## config.mk

```make
export PLATFORM = asap7
export DESIGN_NAME = mem_arbiter
export DESIGN_NICKNAME = d
export VERILOG_FILES = /design/src/rtl/mem_arbiter.sv
export SDC_FILE = /design/constraint.sdc
export NUM_CORES = 1
export LEC_CHECK = 0
export BUFFER_PORTS_ARGS = -buffer_cell BUFx2_ASAP7_75t_R
export CORE_MARGIN = 1.5
export CORE_UTILIZATION = 40
export CORNER = BC
export CTS_BUF_LIST = BUFx4_ASAP7_75t_R
export CTS_CLUSTER_DIAMETER = 25
export DETAILED_ROUTE_END_ITERATION = 8
export PLACE_DENSITY_LB_ADDON = 0.15
export REMOVE_ABC_BUFFERS = 1
export SLEW_MARGIN = 10
export SYNTH_ARGS = -nofsm -noshare
export SYNTH_HDL_FRONTEND = slang
export SYNTH_SLANG_ARGS = --single-unit
```

## constraint.sdc

```tcl
# times in ps, capacitances in fF
create_clock -name clk -period 220 [get_ports clk]
set_clock_uncertainty 15 [all_clocks]
set_input_delay 22 -clock clk [delete_from_list [all_inputs] [get_ports clk]]
set_output_delay 22 -clock clk [all_outputs]
set_load 1 [all_outputs]
```

## src/rtl/mem_arbiter.sv

```systemverilog
// Two-port (fetch/data) arbiter onto a single registered memory request channel.
// Optional fetch starvation guard is enabled by defining ARB_STARVE_GUARD_EN.
module mem_arbiter #(
    parameter int unsigned STARVE_LIMIT = 4
) (
    input  logic        clk,
    input  logic        rst_n,
    input  logic        i_req,
    input  logic [31:0] i_addr,
    output logic        i_gnt,
    output logic        i_rvalid,
    output logic [31:0] i_rdata,
    input  logic        d_req,
    input  logic        d_we,
    input  logic [3:0]  d_be,
    input  logic [31:0] d_addr,
    input  logic [31:0] d_wdata,
    output logic        d_gnt,
    output logic        d_rvalid,
    output logic [31:0] d_rdata,
    output logic        m_req,
    output logic        m_we,
    output logic [3:0]  m_be,
    output logic [31:0] m_addr,
    output logic [31:0] m_wdata,
    input  logic        m_ack,
    input  logic [31:0] m_rdata,
    output logic        busy
);

    typedef enum logic [1:0] {
        IDLE   = 2'd0,
        BUSY_I = 2'd1,
        BUSY_D = 2'd2
    } state_t;

    state_t state_reg, state_next;
    logic   grant_i, grant_d;
    logic   fetch_first;

`ifdef ARB_STARVE_GUARD_EN
    // Counts data grants that were taken while fetch was also waiting.
    logic [3:0] starve_cnt_reg, starve_cnt_next;

    always_comb begin
        starve_cnt_next = starve_cnt_reg;
        if (grant_i) begin
            starve_cnt_next = 4'd0;
        end else if (grant_d && i_req) begin
            starve_cnt_next = starve_cnt_reg + 4'd1;
        end
    end

    always_ff @(posedge clk or negedge rst_n) begin
        if (!rst_n) begin
            starve_cnt_reg <= 4'd0;
        end else begin
            starve_cnt_reg <= starve_cnt_next;
        end
    end

    assign fetch_first = (starve_cnt_reg >= 4'(STARVE_LIMIT));
`else
    // Strict data priority; a zero limit would mean fetch always wins.
    assign fetch_first = (STARVE_LIMIT == 0);
`endif

    always_comb begin
        grant_i    = 1'b0;
        grant_d    = 1'b0;
        state_next = state_reg;
        case (state_reg)
            IDLE: begin
                if (d_req && !(i_req && fetch_first)) begin
                    grant_d    = 1'b1;
                    state_next = BUSY_D;
                end else if (i_req) begin
                    grant_i    = 1'b1;
                    state_next = BUSY_I;
                end
            end
            BUSY_I, BUSY_D: begin
                if (m_ack) begin
                    state_next = IDLE;
                end
            end
            default: state_next = IDLE;
        endcase
    end

    always_ff @(posedge clk or negedge rst_n) begin
        if (!rst_n) begin
            state_reg <= IDLE;
        end else begin
            state_reg <= state_next;
        end
    end

    assign i_gnt = grant_i;
    assign d_gnt = grant_d;
    assign busy  = (state_reg != IDLE);

    // m_* hold their last command after completion; only m_req drops.
    always_ff @(posedge clk or negedge rst_n) begin
        if (!rst_n) begin
            m_req    <= 1'b0;
            m_we     <= 1'b0;
            m_be     <= 4'b0000;
            m_addr   <= 32'd0;
            m_wdata  <= 32'd0;
            i_rvalid <= 1'b0;
            d_rvalid <= 1'b0;
            i_rdata  <= 32'd0;
            d_rdata  <= 32'd0;
        end else begin
            i_rvalid <= 1'b0;
            d_rvalid <= 1'b0;
            if (grant_d) begin
                m_req   <= 1'b1;
                m_we    <= d_we;
                m_be    <= d_be;
                m_addr  <= d_addr;
                m_wdata <= d_wdata;
            end else if (grant_i) begin
                m_req   <= 1'b1;
                m_we    <= 1'b0;
                m_be    <= 4'b1111;
                m_addr  <= i_addr;
                m_wdata <= 32'd0;
            end else if (state_reg != IDLE && m_ack) begin
                m_req <= 1'b0;
                if (state_reg == BUSY_I) begin
                    i_rvalid <= 1'b1;
                    i_rdata  <= m_rdata;
                end else begin
                    d_rvalid <= 1'b1;
                    if (!m_we) begin
                        d_rdata <= m_rdata;
                    end
                end
            end
        end
    end

endmodule

```

; ---- Word level (Yosys, flattened, before mapping)
; Cells that the tools add are included.
[word_totals]
ff_bits = 138
latch_bits = 0
ramBits = 0
romBits = 0
in_bits = 138
wordCells = 55
n_memories = 0
[op_classes]
n_addsub = 0
multipliers = 0
div = 0
magnitude_cmp = 0
n_eq_ne = 4
shift = 0
mux = 28
n_bitwise = 4
n_reduce_logical = 9
[ops]
columns = operator, count
row1 = $mux W32, 4
row2 = $mux W1, 18
row3 = $mux W4, 2
row4 = $mux W2, 3
row5 = $reduce_and A5 Y1, 1
row6 = $not A1 Y1, 4
row7 = $pmux W2 S2, 1
row8 = $reduce_and A4 Y1, 1
row9 = $reduce_bool A2 Y1, 2
row10 = $ne A3 B3 Y1 const B, 1
row11 = $reduce_bool A3 Y1, 1
row12 = $eq A2 B1 Y1 const B, 1
row13 = $eq A2 B2 Y1 const B, 1
row14 = $logic_not A2 Y1, 1
row15 = $ne A2 B2 Y1 const B, 1
row16 = $reduce_and A2 Y1, 1
row17 = $reduce_or A2 Y1, 1
row18 = $logic_and A1 B1 Y1, 1

; ---- Longest topological paths before layout
; Gate-level depths: netlist (run 1).
[depth]
word_depth = 5
depth_mapped = 6
ltp_nobuf = 4

; ---- Least setup slack after synthesis (run 1)
; Ideal clock, no wire load.
[synth_path]
path_kind = register to register
from = register state_reg[0]
to = register m_addr[10]
arrival_ps = 150.4
required_ps = 189.6
slack_ps = 39.2
stages_incl_launch_ff = 6
period_less_slack_ps = 180.8
cell_sequence = DFFASRHQNx1 -> OA211x2 -> BUFx6f -> BUFx4f -> OA21x2 -> AOI22x1
[synth_between]
elab_chain_cells = 3
word_cells_on_any_way = 5
[synth_lines]
columns = item, line_no
row1 = start: declaration, 37  ; state_t state_reg, state_next;
row2 = start signal: assignment, 95  ; state_reg <= state_next;
row3 = $logic_not A2 Y1 *, 72  ; case (state_reg)
row4 = $mux W1, 72
row5 = $mux W32 / $reduce_bool A2 Y1 (equally long branches), n/a
row6 = end signal: assignment, 122  ; m_addr <= d_addr;
row7 = end signal: assignment, 128  ; m_addr <= i_addr;
row8 = end: declaration, 24  ; output logic [31:0] m_addr,
; Every way passes the cells marked *; elsewhere a longest branch is shown, timed or not.
; A chain may end at the register's enable or synchronous reset.

; ---- Worst setup path after layout (run 1)
[layout_path]
from = register state_reg[1]
to = output port d_gnt
[layout_between]
elab_chain_cells = 2
[layout_lines]
columns = item, line_no
row1 = $logic_not A2 Y1, 72
row2 = $mux W1, 72
row3 = end: declaration, 18  ; output logic d_gnt,
; Every way passes these cells.

==> run_results.csv, run 1 <==
group,metric,value,unit
run_status,outcome,"finished, final reports clean",
critical_path,worstPathCellList,"BUFx3 -> NAND3x2 -> BUFx6f -> INVx1 -> BUFx2",
critical_path,timing.rr.end,"m_addr[30]",
layout,stdcell_count,1648,
clock_tree,cts_buffers,17,
detailed_routing,viasPerCell,5.995,
place,place_hpwl,1830,µm
floorplan,start_util,40.61,%
power,power.switching,2.018,mW
synthesis,yosysWarnings,1,
sta,finalMaxSlewViolations,0,
layout,fill_cells,1148,
place,place_area,121.1,µm²
synthesis,synth_xor_area_share,0,%
clock_tree,root_buffer,"BUFx4",
critical_path,cp.required,183,ps
synthesis,synth-async-reset-ratio,100.0,%
sta,finalHoldWorstSlack,1.880,ps
job,maxCapViolations,0,
detailed_routing,drt_iter0_markers,227,
clock_tree,clock_path_buffers,2,
synthesis,synth_area_per_cell,0.1459,µm²
critical_path,worst-r2r-setup-slack,13,ps
floorplan,pin_count,277,
power,p_sw_share,37.40,%
sta,max_freq,4702,MHz
place,routabilityCongestion,0.5447,
critical_path,startpoint,"state_reg[1]",
critical_path,crit_fanout,11,
detailed_routing,vias,9880,
power,intPower,3.377,mW
floorplan,core_area,230.2,µm²
sta,timing.slew.headroom,62.39,%
synthesis,synth_comb_area_leader,"compound AO/OA/AOI/OAI gates",
grt,grt_pass1_wl,4221,µm
critical_path,reg2regPathDepth,8,
synthesis,synth_area,93.50,µm²
floorplan,die_h,18.29,µm
sta,worstMarginPinSlew,120.4,ps
power,vdd_drop_max,10.55,mV
power,power.density,33710,nW/µm²
detailed_routing,dr.pass1.iters,4,
sta,finalSetupViolCount,0,
synthesis,ys_seq_elements,138,
sta,fin_tns_setup,0,ps
synthesis,yosys.area_share.simple,10.93,%
clock_tree,cts_tree,"done",
critical_path,r2r-start,"state_reg[1]",
synthesis,syn_inst,641,
grt,grt_max_degree,67,
worst_hold_path,hp-class,"input port to flip-flop",
worst_hold_path,whs_endpoint,"m_addr[28]",
detailed_routing,wl_m2,1015,µm
layout,post-route-cell-area,160.0,µm²
clock_tree,clkSinkCount,138,
detailed_routing,postRouteWirelength,3064,µm
clock_tree,cts_htree_levels,4,
power,leakage,75.54,nW
synthesis,synth-main-ff-cell,"DFFASRHQNx1",
detailed_routing,post_drt_wl_per_cell,1.859,µm
critical_path,critPathSlowestCell,"DFFASRHQNx1",
sta,rsz0062_at_grt,"false",
detailed_routing,drc,0,
synthesis,synth_compound_area_share,20.02,%
place,portBuffers,276,
worst_hold_path,min_path_cells,6,
place,pre_cts_ws,26.68,ps
grt,grt_overflow,0,
power,clkPwrFrac,11.9,%
floorplan,die_w,18.29,µm
layout,nets,1661,
clock_tree,clk_pin_slew,19,ps
critical_path,path_class,"flip-flop to primary output",
sta,fin_crit,212.7,ps
synthesis,ys_types,26,
synthesis,synth_fa_ha_area_share,0,%
worst_hold_path,hp-start,"d_addr[28]",
critical_path,crit_path_end_kind,"primary output",
critical_path,cp.arrival,176,ps
grt,grt_usage,9.739,%
grt,grt_pass1_vias,7936,
critical_path,max_stage_delay,45,ps
sta,worst_slack,7.320,ps
layout,layout_commonest_cell,"BUFx2",
power,power,5.395,mW
floorplan,die-area,334.5,µm²
sta,final_hold_viol_count,0,
detailed_routing,wl_m3,1480,µm
layout,post-route-util,69.50,%
place,placedCellCount,1138,
critical_path,critPathLaunchType,"flip-flop",
detailed_routing,final_antenna_net_count,0,
sta,min_period_over_period,96.67,%
detailed_routing,wl_m4,438,µm
power,seq_power_share,33.7,%
layout,drive_gt1_share,55.53,%
power,comb_power_share,54.5,%
layout,diodes,0,
floorplan,num_rows,56,
layout,final_cell_mix,"BUFx2, INVx1, DFFASRHQNx1, TIEHIx1",
layout,syn2layout_area_growth,71.15,%
synthesis,yosysSeqAreaShare,55.95,%
clock_tree,insertion_delay,56,ps
cell type report:
type / instances / area [µm²] / share of cell area, %
Multi-Input combinational cell: 274 / 28.94 / 18.08
Clock inverter: 15 / 2.216 / 1.385
Clock buffer: 17 / 1.735 / 1.084
Sequential cell: 138 / 52.31 / 32.69
Inverter: 177 / 7.786 / 4.865
Tap cell: 112 / 3.266 / 2.041
Timing Repair Buffer: 777 / 57.74 / 36.08
Tie cell: 138 / 6.036 / 3.772
cell usage after synthesis (2+ instances only):
master       number  area [µm²]
AND4x1           64       6.532
AO21x1           64       5.599
AO32x1           33       3.849
AOI21x1           2      0.2333
AOI22x1          32       4.666
BUFx2            35       2.552
BUFx3             4      0.3499
BUFx4f            8      0.9331
BUFx6f            4      0.5832
DFFASRHQNx1     138       52.31
INVx1           175       7.655
NAND2x1          33       2.887
OA211x2           2      0.2333
OA21x2           32       3.266
OA22x2            4      0.5832
kinds of logic (layout without fill, tap and decap cells):
group,after synthesis,in the layout
compound gates,171,171
simple gates,103,103
buf+inv,228,986
flops,138,138
other cells,1,138
timing repair:
item,in CTS,in global routing
gates resized for setup,0,2
hold buffers,236,235
endpoints found under the hold margin,204,133
setup endpoints to repair,2,2
pin swaps,1,1
setup buffers,5,2
per-layer routing:
| layer | global-route usage (%) | vias to the layer above | share of wire [%] |
|---|---|---|---|
| M1 | - | 3738 | - |
| M2 | 20.78 | 5182 | 33 |
| M3 | 18.12 | 809 | 48 |
| M4 | 5.459 | 151 | 14 |
| M5 | 3.930 | 0 | 4.2 |
| M6 | 0 | 0 | 0 |
| M7 | 0 | - | 0 |
worst max path at each step:
| stage | slack (ps) | end |
|---|---|---|
| floorplan | -153 | m_wdata[0] |
| global placement | 28 | m_addr[25] |
| detailed placement | 27 | m_addr[20] |
| CTS | 2 | i_gnt |
| global route | 0.7 | d_gnt |
| finish | 7 | d_gnt |
power groups by stage:
stage,sequential (mW),clock [mW],combinational [mW]
floorplan,1.88,0,1.42
global placement,1.85,0,2.32
detailed placement,1.85,0,2.33
CTS,1.81,0.647,2.77
global route,1.83,0.673,3.07
finish,1.82,0.640,2.94
critical path, delay by kind of cell (launching register included):
kind / cells / cell delay, ps
flops: 1 / 45
simple gates: 1 / 14
buf+inv: 4 / 59
No activity file was read; power rests on OpenSTA's default activity.
==> run 2, diff against run 1 <==
- GPL_TIMING_DRIVEN: unset -> 0
==> run 2 against run 1 <==
Against the previous run: highest routed layer unchanged; critical path depth did not move; total power decreased by 0.86%; flip-flop and latch count unchanged; die area unchanged.
==> run_results.csv, run 2 (synthesis results as in run 1) <==
group,metric,value,unit
run_status,outcome,"finished, final reports clean",
sta,timing.slew.headroom,41.64,%
floorplan,core_area,230.2,µm²
sta,final_hold_viol_count,0,
sta,finalSetupViolCount,0,
critical_path,crit_path_end_kind,"flip-flop",
place,routabilityCongestion,0.5445,
floorplan,die_w,18.29,µm
place,pre_cts_ws,-156.0,ps
clock_tree,clock_path_buffers,2,
clock_tree,clkSinkCount,138,
place,placedCellCount,1122,
grt,grt_pass1_vias,8011,
clock_tree,cts_tree,"done",
layout,layout_commonest_cell,"BUFx2",
sta,fin_crit,217.9,ps
power,power.density,33060,nW/µm²
sta,worstMarginPinSlew,186.7,ps
layout,post-route-cell-area,161.8,µm²
layout,regArea,52.31,µm²
detailed_routing,wl_m2,1076,µm
floorplan,num_rows,56,
layout,final_cell_mix,"BUFx2, INVx1, DFFASRHQNx1, TIEHIx1",
worst_hold_path,hp-start,"d_addr[27]",
critical_path,startpoint,"state_reg[0]",
sta,worst_slack,2.141,ps
clock_tree,insertion_delay,55,ps
detailed_routing,postRouteWirelength,3403,µm
floorplan,die_h,18.29,µm
grt,grt_max_degree,68,
detailed_routing,drt_iter0_markers,336,
power,vdd_drop_max,11.25,mV
layout,multi_input_area,30.12,µm²
detailed_routing,top_layer,"M5",
layout,diodes,0,
detailed_routing,viasPerCell,6.212,
floorplan,start_util,40.61,%
job,maxCapViolations,0,
worst_hold_path,min_path_cells,6,
critical_path,crit_fanout,18,
clock_tree,cts_htree_levels,4,
critical_path,worstPathCellList,"BUFx6f -> BUFx3 -> OA211x2 -> OA21x2 -> AOI22x1",
worst_hold_path,hp-class,"input port to flip-flop",
detailed_routing,vias,10310,
critical_path,path_class,"flip-flop to flip-flop",
grt,grt_overflow,0,
grt,grt_usage,9.999,%
layout,nets,1673,
detailed_routing,wl_m4,513,µm
floorplan,die-area,334.5,µm²
detailed_routing,wl_m3,1674,µm
clock_tree,clk_pin_slew,18,ps
critical_path,r2r-start,"state_reg[0]",
critical_path,critPathLaunchType,"flip-flop",
grt,grt_pass1_wl,4310,µm
layout,drive_gt1_share,55.94,%
layout,stdcell_count,1660,
critical_path,timing.rr.end,"m_addr[3]",
sta,min_period_over_period,99.03,%
clock_tree,root_buffer,"BUFx4",
critical_path,critPathSlowestCell,"DFFASRHQNx1",
critical_path,max_stage_delay,53,ps
critical_path,cp.required,246,ps
floorplan,pin_count,277,
layout,post-route-util,70.28,%
layout,syn2layout_area_growth,73.05,%
power,leakage,77.23,nW
place,portBuffers,276,
sta,max_freq,4590,MHz
critical_path,worst-r2r-setup-slack,2,ps
detailed_routing,drc,0,
clock_tree,cts_buffers,17,
sta,finalMaxSlewViolations,0,
critical_path,reg2regPathDepth,5,
detailed_routing,final_antenna_net_count,0,
worst_hold_path,whs_endpoint,"m_addr[27]",
sta,fin_tns_setup,0,ps
detailed_routing,dr.pass1.iters,4,
layout,fill_cells,1062,
detailed_routing,post_drt_wl_per_cell,2.050,µm
critical_path,cp.arrival,244,ps
place,place_area,120.3,µm²
place,place_hpwl,1761,µm
-- run 2: cell count changes in the layout (fill, tap and decap cells not counted), sizes merged --
cell	change
BUF	+8
CKINVDC	-3
NAND3	+3
AND2	+1
INV	+1
OA211	+1
OR3	+1
-- run 2: area by class of cell --
type / count / area share [%]
Sequential cell: 138 / 32.33
Timing Repair Buffer: 783 / 36.43
Tie cell: 138 / 3.730
Tap cell: 112 / 2.018
Clock inverter: 13 / 0.8290
Multi-Input combinational cell: 280 / 18.62
Inverter: 177 / 4.848
Clock buffer: 19 / 1.198
-- run 2: critical path, delay by kind of cell, from the launching register on --
| kind | cells | cell delay, ps |
|---|---|---|
| AOI/OAI and AO/OA | 3 | 88 |
| DFF | 1 | 53 |
| buffers and inverters | 2 | 43 |
-- run 2: per-layer routing --
layer	track usage [%]	vias up
M2	20.88	5413
M7	0	-
M6	0	0
M5	3.089	0
M3	19.14	983
M4	6.286	144
M1	-	3772
-- run 2: power by group --
| group | leakage, nW | internal, mW | switching (mW) |
|---|---|---|---|
| Clock | 2.29 | 0.242 | 0.391 |
| Combinational | 59.0 | 1.45 | 1.44 |
| Sequential | 15.9 | 1.61 | 0.217 |
| Total | 77.2 | 3.30 | 2.05 |
-- run 2: stage by stage --
step	power (mW)	hold WS [ps]
after global routing	5.517	0.2113
after floorplan	3.305	-9.904
after global placement	4.182	23.28
after CTS	5.133	-27.93
after detailed placement	4.195	10.62
final	5.349	1.229
-- run 2: worst max path at each step --
stage,cells past startpoint,slack (ps),to
finish,5,2,m_addr[3]
global route,5,-4,m_addr[3]
CTS,5,-6,m_addr[29]
detailed placement,3,-156,m_addr[6]
global placement,3,-228,m_wdata[22]
floorplan,3,-153,m_wdata[0]
-- run 2: what timing repair did --
action | CTS | global route
setup buffers | 11 | 5
endpoints found under the hold margin | 243 | 109
pin swaps | 4 | 6
resized for setup | 6 | 5
hold buffers | 235 | 249
setup endpoints to repair | 142 | 56
cloned | 4 | 2
==> run 3, diff against run 2 <==
- ABC_AREA: unset -> 1
- SETUP_SLACK_MARGIN: unset -> 20.0
- TNS_END_PERCENT: unset -> 30
==> run 3 against run 2 <==
Against the previous run: global-route usage fell by 0.89 points; sequential power down 4%; fmax is 2.9% higher; first-iteration DRC count down 53%; via count grew 0.31%; hold slack got worse by 0.32 ps; largest cell class unchanged; largest power group unchanged.
==> run_results.csv, run 3 <==
group,metric,value,unit
critical_path,critPathLaunchType,"flip-flop",
synthesis,synth_most_common_cell,"INVx1",
detailed_routing,viasPerCell,5.766,
grt,grt_usage,9.112,%
floorplan,core_area,246.9,µm²
sta,timing.slew.headroom,45.81,%
sta,max_freq,4725,MHz
detailed_routing,drc,0,
detailed_routing,drt_iter0_markers,157,
clock_tree,cts_tree,"done",
synthesis,yosysTopAreaCellShare,52.26,%
synthesis,synth_comb_area_leader,"compound AO/OA/AOI/OAI gates",
synthesis,synth_top_area_cell,"DFFASRHQNx1",
sta,worst_slack,8.376,ps
layout,nets,1804,
worst_hold_path,hp-class,"input port to flip-flop",
critical_path,path_class,"flip-flop to primary output",
sta,finalHoldWorstSlack,0.9083,ps
synthesis,synth-main-ff-cell,"DFFASRHQNx1",
run_status,outcome,"finished, final reports clean",
detailed_routing,postRouteWirelength,3377,µm
place,routabilityCongestion,0.5341,
floorplan,die_h,18.82,µm
sta,fin_crit,211.6,ps
power,power,5.121,mW
synthesis,synth_compound_area_share,22.76,%
sta,final_hold_viol_count,0,
floorplan,num_rows,58,
clock_tree,root_buffer,"BUFx4",
critical_path,crit_fanout,4,
place,placedCellCount,1194,
sta,min_period_over_period,96.19,%
grt,grt_overflow,0,
sta,rsz0062_at_grt,"true",
detailed_routing,final_antenna_net_count,0,
job,maxCapViolations,0,
critical_path,crit_path_end_kind,"primary output",
synthesis,synth-async-reset-ratio,100.0,%
layout,stdcell_count,1794,
synthesis,ys_types,22,
synthesis,yosysWarnings,1,
floorplan,die_w,18.82,µm
clock_tree,cts_buffers,17,
sta,finalMaxSlewViolations,0,
synthesis,yosys-top-cells-count,"INVx1, DFFASRHQNx1, NAND2x1, OAI21x1",
grt,grt_pass1_wl,4211,µm
grt,grt_pass1_vias,8054,
detailed_routing,wl_m3,1675,µm
layout,layout_commonest_cell,"BUFx2",
power,vdd_drop_max,10.13,mV
grt,grt_max_degree,52,
layout,diodes,0,
place,portBuffers,276,
detailed_routing,top_layer,"M5",
detailed_routing,dr.pass1.iters,4,
layout,post-route-cell-area,178.1,µm²
floorplan,die-area,354.2,µm²
synthesis,synth_fa_ha_area_share,0,%
synthesis,ys_seq_elements,138,
synthesis,yosysSeqAreaShare,52.26,%
clock_tree,insertion_delay,54,ps
place,pre_cts_ws,-192.8,ps
sta,finalSetupViolCount,0,
place,place_area,128.7,µm²
floorplan,start_util,40.54,%
layout,final_cell_mix,"BUFx2, INVx1, DFFASRHQNx1, TIEHIx1, NAND2x1",
layout,drive_gt1_share,55.42,%
layout,syn2layout_area_growth,77.91,%
power,leakage,83.83,nW
synthesis,synth_area_per_cell,0.1442,µm²
critical_path,cp.arrival,175,ps
synthesis,yosys.area_share.simple,12.58,%
clock_tree,cts_htree_levels,4,
sta,worstMarginPinSlew,173.4,ps
place,place_hpwl,1752,µm
critical_path,cp.required,183,ps
clock_tree,clock_path_buffers,2,
power,power.density,28750,nW/µm²
clock_tree,clk_pin_slew,20,ps
detailed_routing,post_drt_wl_per_cell,1.882,µm
detailed_routing,vias,10340,
synthesis,synth.area.top_cells,"DFFASRHQNx1, INVx1, NAND2x1",
synthesis,syn_inst,694,
floorplan,pin_count,277,
detailed_routing,wl_m2,1087,µm
synthesis,synth_area,100.1,µm²
detailed_routing,wl_m4,434,µm
clock_tree,clkSinkCount,138,
synthesis,synth_xor_area_share,0,%
## run 3: area by class of cell
cell class,count,area [µm²]
Multi-Input combinational cell,317,37.92
Timing Repair inverter,1,0.1166
Sequential cell,138,52.31
Tie cell,138,6.036
Clock inverter,14,1.618
Clock buffer,17,1.735
Inverter,207,9.273
Tap cell,116,3.383
Fill cell,1144,68.83
Timing Repair Buffer,846,65.70
## run 3: kinds of logic after synthesis
family,Yosys count
and+or+nand+nor,140
AOI/OAI and AO/OA,172
DFF,138
buffers and inverters,243
other,1
## run 3: timing repair
action | CTS | global route
hold buffers | 250 | 288
resized for setup | 12 | 62
pin swaps | 3 | 52
gates cloned | 4 | 7
setup buffers | 11 | 9
hold endpoints to repair | 180 | 92
setup endpoints to repair | 133 | 123
## run 3: critical path: stages (launching register included)
cell	delay (ps)
DFFASRHQNx1	47
BUFx3	21
NAND2x2	15
NOR2x2	15
BUFx3	20
## run 3: worst paths after layout
check                                   end  slack (ps)    startpoint  cells past startpoint
worst max-delay path                  d_gnt           8  state_reg[1]                      4
worst min-delay path             m_addr[12]         0.9    i_addr[12]                      6
worst max register to register  m_wdata[15]          12  state_reg[1]                      7
worst min register to register  m_wdata[31]          24   m_wdata[31]                      1
max in group asynchronous         m_addr[3]         129         rst_n                      5
min in group asynchronous        d_rdata[3]           8         rst_n                      6
## run 3: per-stage QoR
stage / setup TNS (ps) / util [%]
3_3_place_gp: -17533 / 51.17
6_report: 0 / 72.12
4_1_cts: 0 / 61.58
5_1_grt: -1.793 / 72.12
2_1_floorplan: -11958 / -
3_5_place_dp: -10847 / 52.11
## run 3: metal layers
layer	vias to the layer above	track usage (%)
M1	3898	-
M2	5471	19.51
M3	803	16.65
M4	172	5.825
M5	0	3.209
M6	0	0
M7	-	0
## run 3: power breakdown
part | leakage (nW) | internal [mW] | switching, mW
Clock | 2.18 | 0.224 | 0.391
Sequential | 15.9 | 1.55 | 0.195
Combinational | 65.8 | 1.30 | 1.46
Total | 83.8 | 3.08 | 2.04
